==> config.mk <==
export PLATFORM = asap7
export DESIGN_NAME = custom_round_robin_arbiter
export DESIGN_NICKNAME = d
export VERILOG_FILES = /design/src/rtl/custom_round_robin_arbiter.sv
export SDC_FILE = /design/constraint.sdc
export NUM_CORES = 1
export LEC_CHECK = 0
export BUFFER_PORTS_ARGS = -buffer_cell BUFx2_ASAP7_75t_R
export CORE_AREA = 2.5 2.5 6.6 6.8
export CORNER = BC
export CTS_CLUSTER_SIZE = 24
export DETAILED_ROUTE_END_ITERATION = 12
export DIE_AREA = 0 0 9.1 9.3
export SYNTH_ARGS = -nofsm -noshare
export SYNTH_HDL_FRONTEND = slang
export SYNTH_SLANG_ARGS = --single-unit
==> constraint.sdc <==
# times in ps, capacitances in fF
create_clock -name clock -period 100 [get_ports clock]
set_input_delay 20 -clock clock [delete_from_list [all_inputs] [get_ports clock]]
set_output_delay 20 -clock clock [all_outputs]
set_load 2 [all_outputs]
==> src/rtl/custom_round_robin_arbiter.sv <==
// ----------------------------------------------------------------------------
// custom_round_robin_arbiter
//
// Cyclic round-robin arbiter: at most one of N requesters owns the shared
// resource each cycle. The requester that follows the previous winner in
// cyclic order has the highest priority, so no active requester can starve.
// The grant is re-arbitrated on every clock edge and is never locked.
//
// Ports:
//   clock          in   1  system clock, all state updates on the rising edge
//   reset_an       in   1  synchronous active-low reset
//   user_requests  in   N  level-sensitive request vector, bit i = requester i
//   granted        out  N  registered grant vector, one-hot or all-zero
// ----------------------------------------------------------------------------
module custom_round_robin_arbiter #(
  parameter int N = 3
) (
  input  logic         clock,
  input  logic         reset_an,
  input  logic [N-1:0] user_requests,
  output logic [N-1:0] granted
);

  localparam int PW = (N > 2) ? $clog2(N) : 1;

  // Index of the most recent winner; the search starts just after it.
  logic [PW-1:0]  last_ptr_r;

  logic [PW:0]    shamt_s;
  logic [2*N-1:0] dbl_s;
  logic [N-1:0]   rot_s;
  logic [N-1:0]   low_s;
  logic [2*N-1:0] back_s;
  logic [N-1:0]   grant_next_s;
  logic [PW-1:0]  winner_s;
  logic           any_req_s;

  // Rotate requests so the highest-priority index lands on bit 0, isolate
  // the lowest set bit, then rotate the one-hot result back into place.
  always_comb begin
    shamt_s      = {1'b0, last_ptr_r} + {{PW{1'b0}}, 1'b1};
    dbl_s        = {user_requests, user_requests} >> shamt_s;
    rot_s        = dbl_s[N-1:0];
    low_s        = rot_s & (~rot_s + {{(N-1){1'b0}}, 1'b1});
    back_s       = {{N{1'b0}}, low_s} << shamt_s;
    grant_next_s = back_s[N-1:0] | back_s[2*N-1:N];
    any_req_s    = |user_requests;
  end

  // Encode the one-hot winner back into an index for the pointer.
  always_comb begin
    winner_s = last_ptr_r;
    for (int i = 0; i < N; i++) begin
      if (grant_next_s[i]) begin
        winner_s = PW'(i);
      end else begin
        winner_s = winner_s;
      end
    end
  end

  // Grant and pointer registers; reset makes requester 0 top priority.
  always_ff @(posedge clock) begin
    if (!reset_an) begin
      granted    <= {N{1'b0}};
      last_ptr_r <= PW'(N - 1);
    end else if (any_req_s) begin
      granted    <= grant_next_s;
      last_ptr_r <= winner_s;
    end else begin
      granted    <= {N{1'b0}};
      last_ptr_r <= last_ptr_r;
    end
  end

endmodule

=== Yosys cells after proc, flatten, opt, wreduce, memory -nomap -nowiden ===
Index checks and enable logic that the tools add are counted.

* Bits in registers: 5
* Input port bits: 5
* Word-level logic and storage cells: 16

* $add $sub $neg: 2
* Shifts and indexed selects: 2
* Muxes and demuxes: 3
* Bitwise operators: 3
* Reduce and logical (&&, ||, !) cells: 4

{| class="wikitable"
|+ Operators by type and width
! kind !! count
|-
| $mux W2 || 3
|-
| $shl A3 B3 Y6 || 1
|-
| $shr A6 B3 Y3 || 1
|-
| $reduce_and A2 Y1 || 2
|-
| $add A2 B1 Y3 const B || 1
|-
| $add A3 B1 Y3 const B || 1
|-
| $and A3 B3 Y3 || 1
|-
| $not A3 Y3 || 1
|-
| $or A3 B3 Y3 || 1
|-
| $reduce_bool A3 Y1 || 1
|-
| $reduce_or A3 Y1 || 1
|}

=== Longest topological paths before layout ===
Gate-level depths: netlist of run 1.

* Word-level depth: 10
* Mapped depth: 3
* Depth with buffers taken out: 3

=== Worst setup path after synthesis of run 1 ===
OpenSTA, ideal clock, no wires.

* Path type: flip-flop to flip-flop
* From: register last_ptr_r[1]
* To: register granted[1]
* Data arrival time: 94.5 ps
* Path slack: -9.8 ps
* Cell stages (with the launch flop): 4
* Period minus slack after synthesis: 109.8 ps
* Cell sequence: DFFHQNx1 -> INVx1 -> OA31x2 -> AND3x1

* Word-level cells in the longest chain between the ends: 7

{| class="wikitable"
|+ Ends and longest elaborated chain
! what !! line !! RTL
|-
| start: declaration || 27 || <nowiki>logic [PW-1:0] last_ptr_r;</nowiki>
|-
| start signal: assignment || 66 || <nowiki>last_ptr_r <= PW'(N - 1);</nowiki>
|-
| start signal: assignment || 69 || <nowiki>last_ptr_r <= winner_s;</nowiki>
|-
| start signal: assignment || 72 || <nowiki>last_ptr_r <= last_ptr_r;</nowiki>
|-
| $add A2 B1 Y3 (*) || 41 || <nowiki>shamt_s = {1'b0, last_ptr_r} + {{PW{1'b0}}, 1'b1};</nowiki>
|-
| $shr A6 B3 Y3 || 42 || <nowiki>dbl_s = {user_requests, user_requests} >> shamt_s;</nowiki>
|-
| $not A3 Y3 || 44 || <nowiki>low_s = rot_s & (~rot_s + {{(N-1){1'b0}}, 1'b1});</nowiki>
|-
| $add A3 B1 Y3 || 44 ||
|-
| $and A3 B3 Y3 || 44 ||
|-
| $shl A3 B3 Y6 (*) || 45 || <nowiki>back_s = {{N{1'b0}}, low_s} << shamt_s;</nowiki>
|-
| $or A3 B3 Y3 (*) || 46 || <nowiki>grant_next_s = back_s[N-1:0] | back_s[2*N-1:N];</nowiki>
|-
| end signal: assignment || 65 || <nowiki>granted <= {N{1'b0}};</nowiki>
|-
| end signal: assignment || 68 || <nowiki>granted <= grant_next_s;</nowiki>
|-
| end signal: assignment || 71 || <nowiki>granted <= {N{1'b0}};</nowiki>
|-
| end: declaration || 21 || <nowiki>output logic [N-1:0] granted</nowiki>
|}

Every way passes the cells marked *; elsewhere a longest branch is shown, timed or not.
A chain may end at the register's enable or synchronous reset.

=== Worst setup path after layout of run 1 ===
* From: register last_ptr_r[1]
* To: register last_ptr_r[0]

* Word-level cells in the longest chain between the ends: 9

{| class="wikitable"
|+ Ends and longest elaborated chain
! what !! line
|-
| $add A2 B1 Y3 (*) || 41
|-
| $shr A6 B3 Y3 || 42
|-
| $not A3 Y3 || 44
|-
| $add A3 B1 Y3 || 44
|-
| $and A3 B3 Y3 || 44
|-
| $shl A3 B3 Y6 (*) || 45
|-
| $or A3 B3 Y3 (*) || 46
|-
| $reduce_bool A3 Y1 (no source line) / $mux W2 (equally long branches) || --
|-
| $reduce_and A2 Y1 (no source line) / $mux W2 (equally long branches) || --
|}

Marks and branches as above.

==> flow_summary_export.csv, run 1 <==
group,metric,value,unit
run_status,status,"finished with violations",
run_status,violations,"negative setup slack",
sta,timing.hold.ws,7.48,ps
power_and_ir_drop,seq_power_share,41.5,%
sta,finalCritPeriodShare,110,%
sta,rsz0062_at_grt,"yes",
power_and_ir_drop,p_sw_share,25.0,%
drt,first_pass_iters,2,
drt,antenna_left,0,
finish,fill_cells,94,
sta,post-route-min-period,110,ps
finish,final_util,32.4,%
floorplanning,ioPinCount,8,
power_and_ir_drop,ir_drop,5230,µV
clock_network,cts_hold_buf,0,
sta,setup_violations,8,
setup_path,worstPathMaxFanout,5,
floorplanning,rows,15,
finish,final_nets,46,
yosys,yosysWarnings,1,
place,dp_hpwl,58.8,µm
setup_path,cp-end-kind,"flip-flop",
place,place_area,4.97,µm²
yosys,yosysTopAreaCell,"DFFHQNx1",
grt,grt_pass1_vias,237,
grt,grt_max_degree,6,
setup_path,path_buf_inv,1,
setup_path,start_kind,"flip-flop",
grt,grt_overflow,0,
setup_path,cp.arrival,127,ps
finish,antenna_cells,0,
floorplanning,dieWidth,9.10,µm
drt,vias,244,
yosys,yosys.area.top_type_share,42.7,%
flow_run,maxCapViolCount,0,
yosys,seq_area_frac_synth,42.7,%
sta,fin_setup_tns,-41.5,ps
power_and_ir_drop,netSwitchingPower,51.7,µW
yosys,ys_seq_elements,5,
drt,route.detailed.drc,0,
clock_network,cts_tree,"done",
floorplanning,core,16.4,µm²
drt,wirelength,67,µm
sta,setup_ws,-9.62,ps
power_and_ir_drop,power.share.clock,40.2,%
power_and_ir_drop,p_per_area,39000,nW/µm²
clock_network,path_clk_slew,9,ps
power_and_ir_drop,p_total,207,µW
clock_network,htreeDepth,1,
yosys,ys_types,14,
clock_network,cts_max_path_buffers,2,
grt,track_usage,1.17,%
clock_network,clock_latency,26,ps
power_and_ir_drop,power_leakage,0.00269,µW
sta,hold_viol,0,
setup_path,critical_path_class,"reg2reg",
grt,grt_pass1_wl,105,µm
power_and_ir_drop,internal_power,155,µW
setup_path,slowest_stage,"DFFHQNx1",
sta,tightestPinTransition,31.2,ps
yosys,syn_area,3.41,µm²
sta,drv_slew,0,
floorplanning,die_h,9.30,µm
place,gp_congestion,0.441,
drt,wl_per_cell,0.957,µm
setup_path,crit_family,"flip-flops",
finish,areaGrowthSynthToFinish,55.5,%
sta,fmax,9.12,GHz
yosys,avgSynthCellArea,0.126,µm²
sta,maxSlewHeadroom,90.2,%
finish,finalInstanceArea,5.31,µm²
clock_network,cts-root-buf,"BUFx2",
setup_path,cp_data_required_time,117,ps
floorplanning,initial_utilization,20.8,%
yosys,synthTopCellsByArea,"DFFHQNx1, INVx1, AO31x2",
setup_path,path_cells,"INVx1 -> OA31x2 -> AND3x1",
place,io_buffers,7,
sta,skew,0.939,ps
yosys,syn_inst,27,
clock_network,numCtsBuffers,3,
finish,drive_above_1_share,55.0,%
floorplanning,die_area,84.6,µm²
drt,viasPerCell,3.49,
drt,drt_iter0_drc,4,
min_path,min_path_type,"in2reg",
clock_network,cts_sinks,5,
yosys,syn_nets,32,
setup_path,cp_slowest_stage_delay,45,ps
power_and_ir_drop,p_comb_share,18.4,%
[cells by family after synthesis]
logic type / Yosys count / share of synthesized area [%]
AO/OA/AOI/OAI: 6 / 25.2
buffers and inverters: 9 / 12.8
flip-flops: 5 / 42.7
AND/OR/NAND/NOR: 7 / 19.2
[placed cells by master (no fill, tap or decap)]
master / n
AND2x2: 1
AND3x1: 2
AND4x2: 1
AO21x1: 2
AO31x2: 1
BUFx2: 8
BUFx3: 5
DFFHQNx1: 5
INVx1: 7
INVx2: 1
INVx3: 1
NAND2x1: 1
NOR2x1: 1
OA211x2: 2
OA31x2: 1
OR3x2: 1
[flip-flops by register name (all words and copies together) (netlist names)]
register / count
granted: 3
last_ptr_r: 2
[layout make-up]
cell class	instances	area [µm²]	area share (%)
multi-input cells	13	1.52	28.6
inverters	9	0.437	8.24
well taps	30	0.875	16.5
clock buffers	4	0.292	5.49
flip-flops and latches	5	1.46	27.5
repair buffers	9	0.729	13.7
[path summary, 6_finish.rpt]
path                          from       endpoint  slack (ps)  depth (start not counted)
setup / recovery     last_ptr_r[1]  last_ptr_r[0]         -10                          3
hold / removal    user_requests[1]     granted[1]           7                          2
setup reg to reg     last_ptr_r[1]  last_ptr_r[0]         -10                          3
hold reg to reg      last_ptr_r[0]     granted[1]          62                          2
[per-stage QoR]
| step | cells | setup slack [ps] |
|---|---|---|
| 2_1_floorplan | 27 | -9.16 |
| 3_3_place_gp | 66 | -12.6 |
| 3_5_place_dp | 66 | -13.4 |
| 4_1_cts | 70 | -10.3 |
| 5_1_grt | 70 | -14.0 |
| 6_report | 70 | -9.62 |
[synthesized netlist by cell type]
library cell / n
INVx3: 1
AND2x2: 1
NAND2x1: 1
AO21x1: 2
OR3x2: 1
OA31x2: 1
AO31x2: 1
INVx1: 7
NOR2x1: 1
INVx2: 1
AND4x2: 1
AND3x1: 2
DFFHQNx1: 5
OA211x2: 2
[power groups by stage]
stage	logic, µW	clock network (µW)	registers, µW
after global placement	37.0	0	87.6
after CTS	38.5	84.3	86.0
after floorplan	23.7	0	87.2
final	38.0	83.3	85.9
after detailed placement	37.4	0	87.5
after global routing	39.9	90.1	86.1
[per-layer routing]
| metal | track usage [%] | vias up | part of all wire (%) | wire length (µm) |
|---|---|---|---|---|
| M7 | 0 | - | 0 | 0 |
| M6 | 0 | 0 | 0 | 0 |
| M5 | 1.48 | 0 | 10 | 7 |
| M4 | 1.49 | 6 | 21 | 14 |
| M3 | 1.36 | 14 | 33 | 22 |
| M2 | 1.78 | 112 | 34 | 23 |
| M1 | - | 112 | - | - |
[repair_timing]
action	4_1_cts	5_1_grt
resized for setup	3	0
setup buffers	0	0
endpoints found under the setup margin	8	8
pin swaps	3	2
Power figures use the tool's default switching activity.
==> run 2: changes to the inputs <==
clock period = 125 ps   (was 100 ps; I/O delays follow)
==> flow_summary_export.csv, run 2 (synthesized netlist as in run 1, its figures left out) <==
group,metric,value,unit
run_status,status,"finished, final reports clean",
place,dp_hpwl,54.8,µm
setup_path,cp_slowest_stage_delay,46,ps
power_and_ir_drop,p_per_area,31900,nW/µm²
finish,largestRegisters,"granted (3), last_ptr_r (2)",
power_and_ir_drop,power.share.clock,41.1,%
sta,fmax,9.05,GHz
setup_path,critical_path_class,"reg2reg",
clock_network,cts_max_path_buffers,2,
power_and_ir_drop,p_sw_share,25.0,%
place,io_buffers,7,
flow_run,maxCapViolCount,0,
finish,final_nets,44,
setup_path,slowest_stage,"DFFHQNx1",
setup_path,worstPathMaxFanout,5,
drt,vias,229,
grt,grt_overflow,0,
clock_network,cts-root-buf,"BUFx2",
finish,final_cell_mix,"BUFx2, INVx1, DFFHQNx1",
floorplanning,die_h,9.30,µm
power_and_ir_drop,netSwitchingPower,40.6,µW
grt,grt_pass1_wl,96,µm
setup_path,path_buf_inv,1,
sta,timing.hold.ws,10.9,ps
power_and_ir_drop,seq_power_share,42.4,%
grt,grt_pass1_vias,230,
finish,drive_above_1_share,52.6,%
finish,fill_cells,93,
sta,rsz0062_at_grt,"no",
place,gp_congestion,0.433,
sta,tightestPinTransition,33.0,ps
floorplanning,rows,15,
power_and_ir_drop,p_comb_share,16.5,%
finish,antenna_cells,0,
setup_path,cp.arrival,128,ps
clock_network,cts_tree,"done",
floorplanning,initial_utilization,20.8,%
finish,largest_reg_flops,3,
finish,areaGrowthSynthToFinish,49.1,%
sta,setup_violations,0,
sta,maxSlewHeadroom,89.7,%
grt,track_usage,1.09,%
drt,route.detailed.drc,0,
drt,wirelength,62,µm
setup_path,start_kind,"flip-flop",
clock_network,clock_latency,26,ps
power_and_ir_drop,internal_power,122,µW
sta,hold_viol,0,
setup_path,cp_data_required_time,142,ps
drt,wl_per_cell,0.912,µm
floorplanning,ioPinCount,8,
sta,finalCritPeriodShare,88.4,%
finish,mostFrequentLayoutCell,"BUFx2",
power_and_ir_drop,ir_drop,4570,µV
drt,drt_iter0_drc,16,
setup_path,path_cells,"INVx1 -> OA31x2 -> AND3x1",
sta,drv_slew,0,
floorplanning,dieWidth,9.10,µm
setup_path,crit_family,"flip-flops",
floorplanning,core,16.4,µm²
sta,skew,0.841,ps
floorplanning,die_area,84.6,µm²
clock_network,cts_hold_buf,0,
drt,viasPerCell,3.37,
drt,antenna_left,0,
grt,grt_max_degree,6,
drt,first_pass_iters,2,
min_path,min_path_type,"in2reg",
setup_path,cp-end-kind,"flip-flop",
clock_network,numCtsBuffers,3,
clock_network,htreeDepth,1,
power_and_ir_drop,power_leakage,0.00248,µW
sta,post-route-min-period,110,ps
clock_network,post-cts-setup-buffer-count,0,
finish,top_register,"granted",
clock_network,cts_resized,0,
clock_network,path_clk_slew,9,ps
clock_network,cts_sinks,5,
sta,fin_setup_tns,0,ps
[run 2: cell types whose count changed in the layout (fill, tap and decap cells not counted)]
cell   before  now
BUFx2       8   11
BUFx3       5    0
[run 2: cell type report]
type	count	area, µm²	area share, %
inverters	9	0.437	8.60
multi-input cells	13	1.52	29.8
clock buffers	4	0.292	5.73
well taps	30	0.875	17.2
repair buffers	7	0.510	10.0
flip-flops and latches	5	1.46	28.7
[run 2: path summary, 6_finish.rpt]
path,startpoint,endpoint,slack [ps],depth (start not counted)
setup / recovery,last_ptr_r[1],granted[1],15,3
hold / removal,user_requests[1],granted[1],11,2
setup reg to reg,last_ptr_r[1],granted[1],15,3
hold reg to reg,last_ptr_r[1],last_ptr_r[1],57,2
[run 2: routing by layer]
metal  wire length (µm)  vias up  GRT usage (%)
M6                    0        0              0
M5                    7        0           1.34
M4                   15        6           1.74
M7                    0        -              0
M2                   21      103           1.53
M3                   19       12           1.14
M1                    -      108              -
[run 2: stage by stage]
| step | worst slack, ps | std cells | power, µW | util [%] | cell area (µm²) |
|---|---|---|---|---|---|
| after global routing | 10.4 | 68 | 168 | 31.0 | 5.09 |
| final | 14.5 | 68 | 162 | 31.0 | 5.09 |
| after global placement | 10.0 | 64 | 97.2 | 29.2 | 4.80 |
| after CTS | 13.9 | 68 | 164 | 31.0 | 5.09 |
| after detailed placement | 10.9 | 64 | 97.3 | 29.2 | 4.80 |
| after floorplan | 15.2 | 27 | 88.7 | - | 3.41 |
[run 2: worst register-to-register path, delay by kind of cell (launching register included)]
| kind | cells | stage delay, ps |
|---|---|---|
| DFF | 1 | 46 |
| AOI/OAI and AO/OA | 1 | 23 |
| and+or+nand+nor | 1 | 18 |
| buffers and inverters | 1 | 15 |
[run 2: power by group through the flow]
stage / Clock [µW] / Combinational [µW] / Sequential [µW]
after global routing: 71.1 / 28.2 / 69.0
after global placement: 0 / 27.0 / 70.2
final: 66.7 / 26.8 / 68.7
after detailed placement: 0 / 27.2 / 70.1
after CTS: 67.8 / 27.2 / 68.8
after floorplan: 0 / 18.9 / 69.8
==> run 3: changes to the inputs <==
clock period = 90 ps   (was 125 ps; I/O delays follow)
==> flow_summary_export.csv, run 3 (synthesized netlist as in run 1, its figures left out) <==
group,metric,value,unit
floorplanning,ioPinCount,8,
drt,route.detailed.drc,0,
clock_network,htreeDepth,1,
sta,post-route-min-period,108,ps
clock_network,cts-root-buf,"BUFx2",
floorplanning,rows,15,
drt,wirelength,71,µm
finish,largest_reg_flops,3,
floorplanning,die_area,84.6,µm²
place,io_buffers,7,
finish,top_register,"granted",
sta,setup_ws,-18.3,ps
setup_path,r2r_cells,3,
place,dp_cells,68,
grt,grt_max_degree,6,
min_path,min_path_type,"in2reg",
clock_network,path_clk_slew,9,ps
place,dp_hpwl,60.6,µm
sta,tightestPinTransition,29.5,ps
drt,drt_iter0_drc,22,
sta,fmax,9.24,GHz
clock_network,cts_hold_buf,0,
finish,antenna_cells,0,
finish,mostFrequentLayoutCell,"BUFx2",
finish,largestRegisters,"granted (3), last_ptr_r (2)",
drt,wl_m2,26,µm
run_status,violations,"negative setup slack",
drt,wl_per_cell,0.986,µm
sta,maxSlewHeadroom,90.8,%
drt,vias,258,
sta,setup_violations,8,
drt,viasPerCell,3.58,
finish,final_nets,48,
power_and_ir_drop,p_total,235,µW
min_path,hold_depth,2,
sta,skew,1.17,ps
sta,hold_viol,0,
clock_network,post-cts-setup-buffer-count,0,
setup_path,worstPathMaxFanout,4,
place,place_area,5.15,µm²
run_status,status,"finished with violations",
drt,first_pass_iters,2,
finish,drive_above_1_share,57.1,%
finish,fill_cells,87,
floorplanning,initial_utilization,20.8,%
drt,m3_length,22,µm
finish,fin_cells,72,
setup_path,cp-end-kind,"flip-flop",
power_and_ir_drop,ir_drop,10100,µV
clock_network,cts_sinks,5,
sta,finalCritPeriodShare,120,%
flow_run,maxCapViolCount,0,
clock_network,cts_tree,"done",
drt,antenna_left,0,
setup_path,cp_data_required_time,108,ps
setup_path,slowest_stage,"DFFHQNx1",
clock_network,numCtsBuffers,3,
finish,areaGrowthSynthToFinish,60.7,%
finish,finalInstanceArea,5.48,µm²
setup_path,cp.arrival,126,ps
clock_network,cts_max_path_buffers,2,
power_and_ir_drop,power_leakage,0.00282,µW
floorplanning,die_h,9.30,µm
grt,grt_pass1_wl,113,µm
setup_path,start_kind,"flip-flop",
sta,drv_slew,0,
grt,grt_pass1_vias,269,
grt,grt_overflow,0,
power_and_ir_drop,p_per_area,42800,nW/µm²
place,gp_congestion,0.438,
setup_path,path_cells,"INVx2 -> OR3x2 -> AND4x2",
grt,track_usage,1.23,%
setup_path,cp_slowest_stage_delay,44,ps
drt,top_layer,"M5",
sta,rsz0062_at_grt,"yes",
floorplanning,core,16.4,µm²
drt,wl_m4,14,µm
floorplanning,dieWidth,9.10,µm
setup_path,critical_path_class,"reg2reg",
finish,final_cell_mix,"BUFx2, INVx1, BUFx3, DFFHQNx1",
clock_network,clock_latency,26,ps
-- run 3: power breakdown --
| group | leakage [µW] | total (µW) | internal (µW) | switching, µW |
|---|---|---|---|---|
| sequential | 0.000791 | 95.2 | 91.0 | 4.19 |
| combinational | 0.00185 | 45.2 | 25.7 | 19.5 |
| clock | 0.000174 | 94.3 | 58.2 | 36.1 |
| total | 0.00282 | 235 | 175 | 59.9 |
-- run 3: final cells by class --
class / instances / area (µm²) / area share (%)
clock buffer: 4 / 0.292 / 5.32
inverter: 9 / 0.437 / 7.98
multi-input combinational: 13 / 1.52 / 27.7
sequential: 5 / 1.46 / 26.6
tap: 30 / 0.875 / 16.0
timing repair buffer: 11 / 0.904 / 16.5
-- run 3: path summary, 6_finish.rpt --
check	end	slack [ps]	startpoint
setup / recovery	granted[2]	-18	last_ptr_r[0]
hold / removal	granted[2]	10	user_requests[2]
setup reg to reg	granted[2]	-18	last_ptr_r[0]
hold reg to reg	last_ptr_r[0]	60	last_ptr_r[0]
-- run 3: what timing repair did --
| item | CTS | global route |
|---|---|---|
| pin swaps | 1 | 3 |
| endpoints found under the setup margin | 8 | 8 |
| cloned | 0 | 0 |
| gates resized for setup | 3 | 0 |
-- run 3: per-stage QoR --
stage / hold WS [ps] / worst slack, ps / utilization (%) / setup TNS, ps
after floorplan: 18.0 / -19.2 / - / -80.9
after global placement: 38.6 / -22.2 / 31.4 / -93.5
after detailed placement: 38.1 / -21.6 / 31.4 / -93.2
after CTS: 9.29 / -17.8 / 33.4 / -111
after global routing: 8.33 / -20.3 / 33.4 / -131
final: 9.64 / -18.3 / 33.4 / -111
-- run 3: per-layer routing --
metal  global-route usage (%)  vias to the layer above
M7                          0                        -
M6                          0                        0
M5                       1.48                        0
M4                       1.49                        6
M3                       1.54                       10
M2                       1.87                      126
M1                          -                      116
-- run 3: critical path: cells and delay by family, from the launching register on --
family	cells	cell delay [ps]
DFF	1	44
and+or+nand+nor	2	43
buffers and inverters	1	12
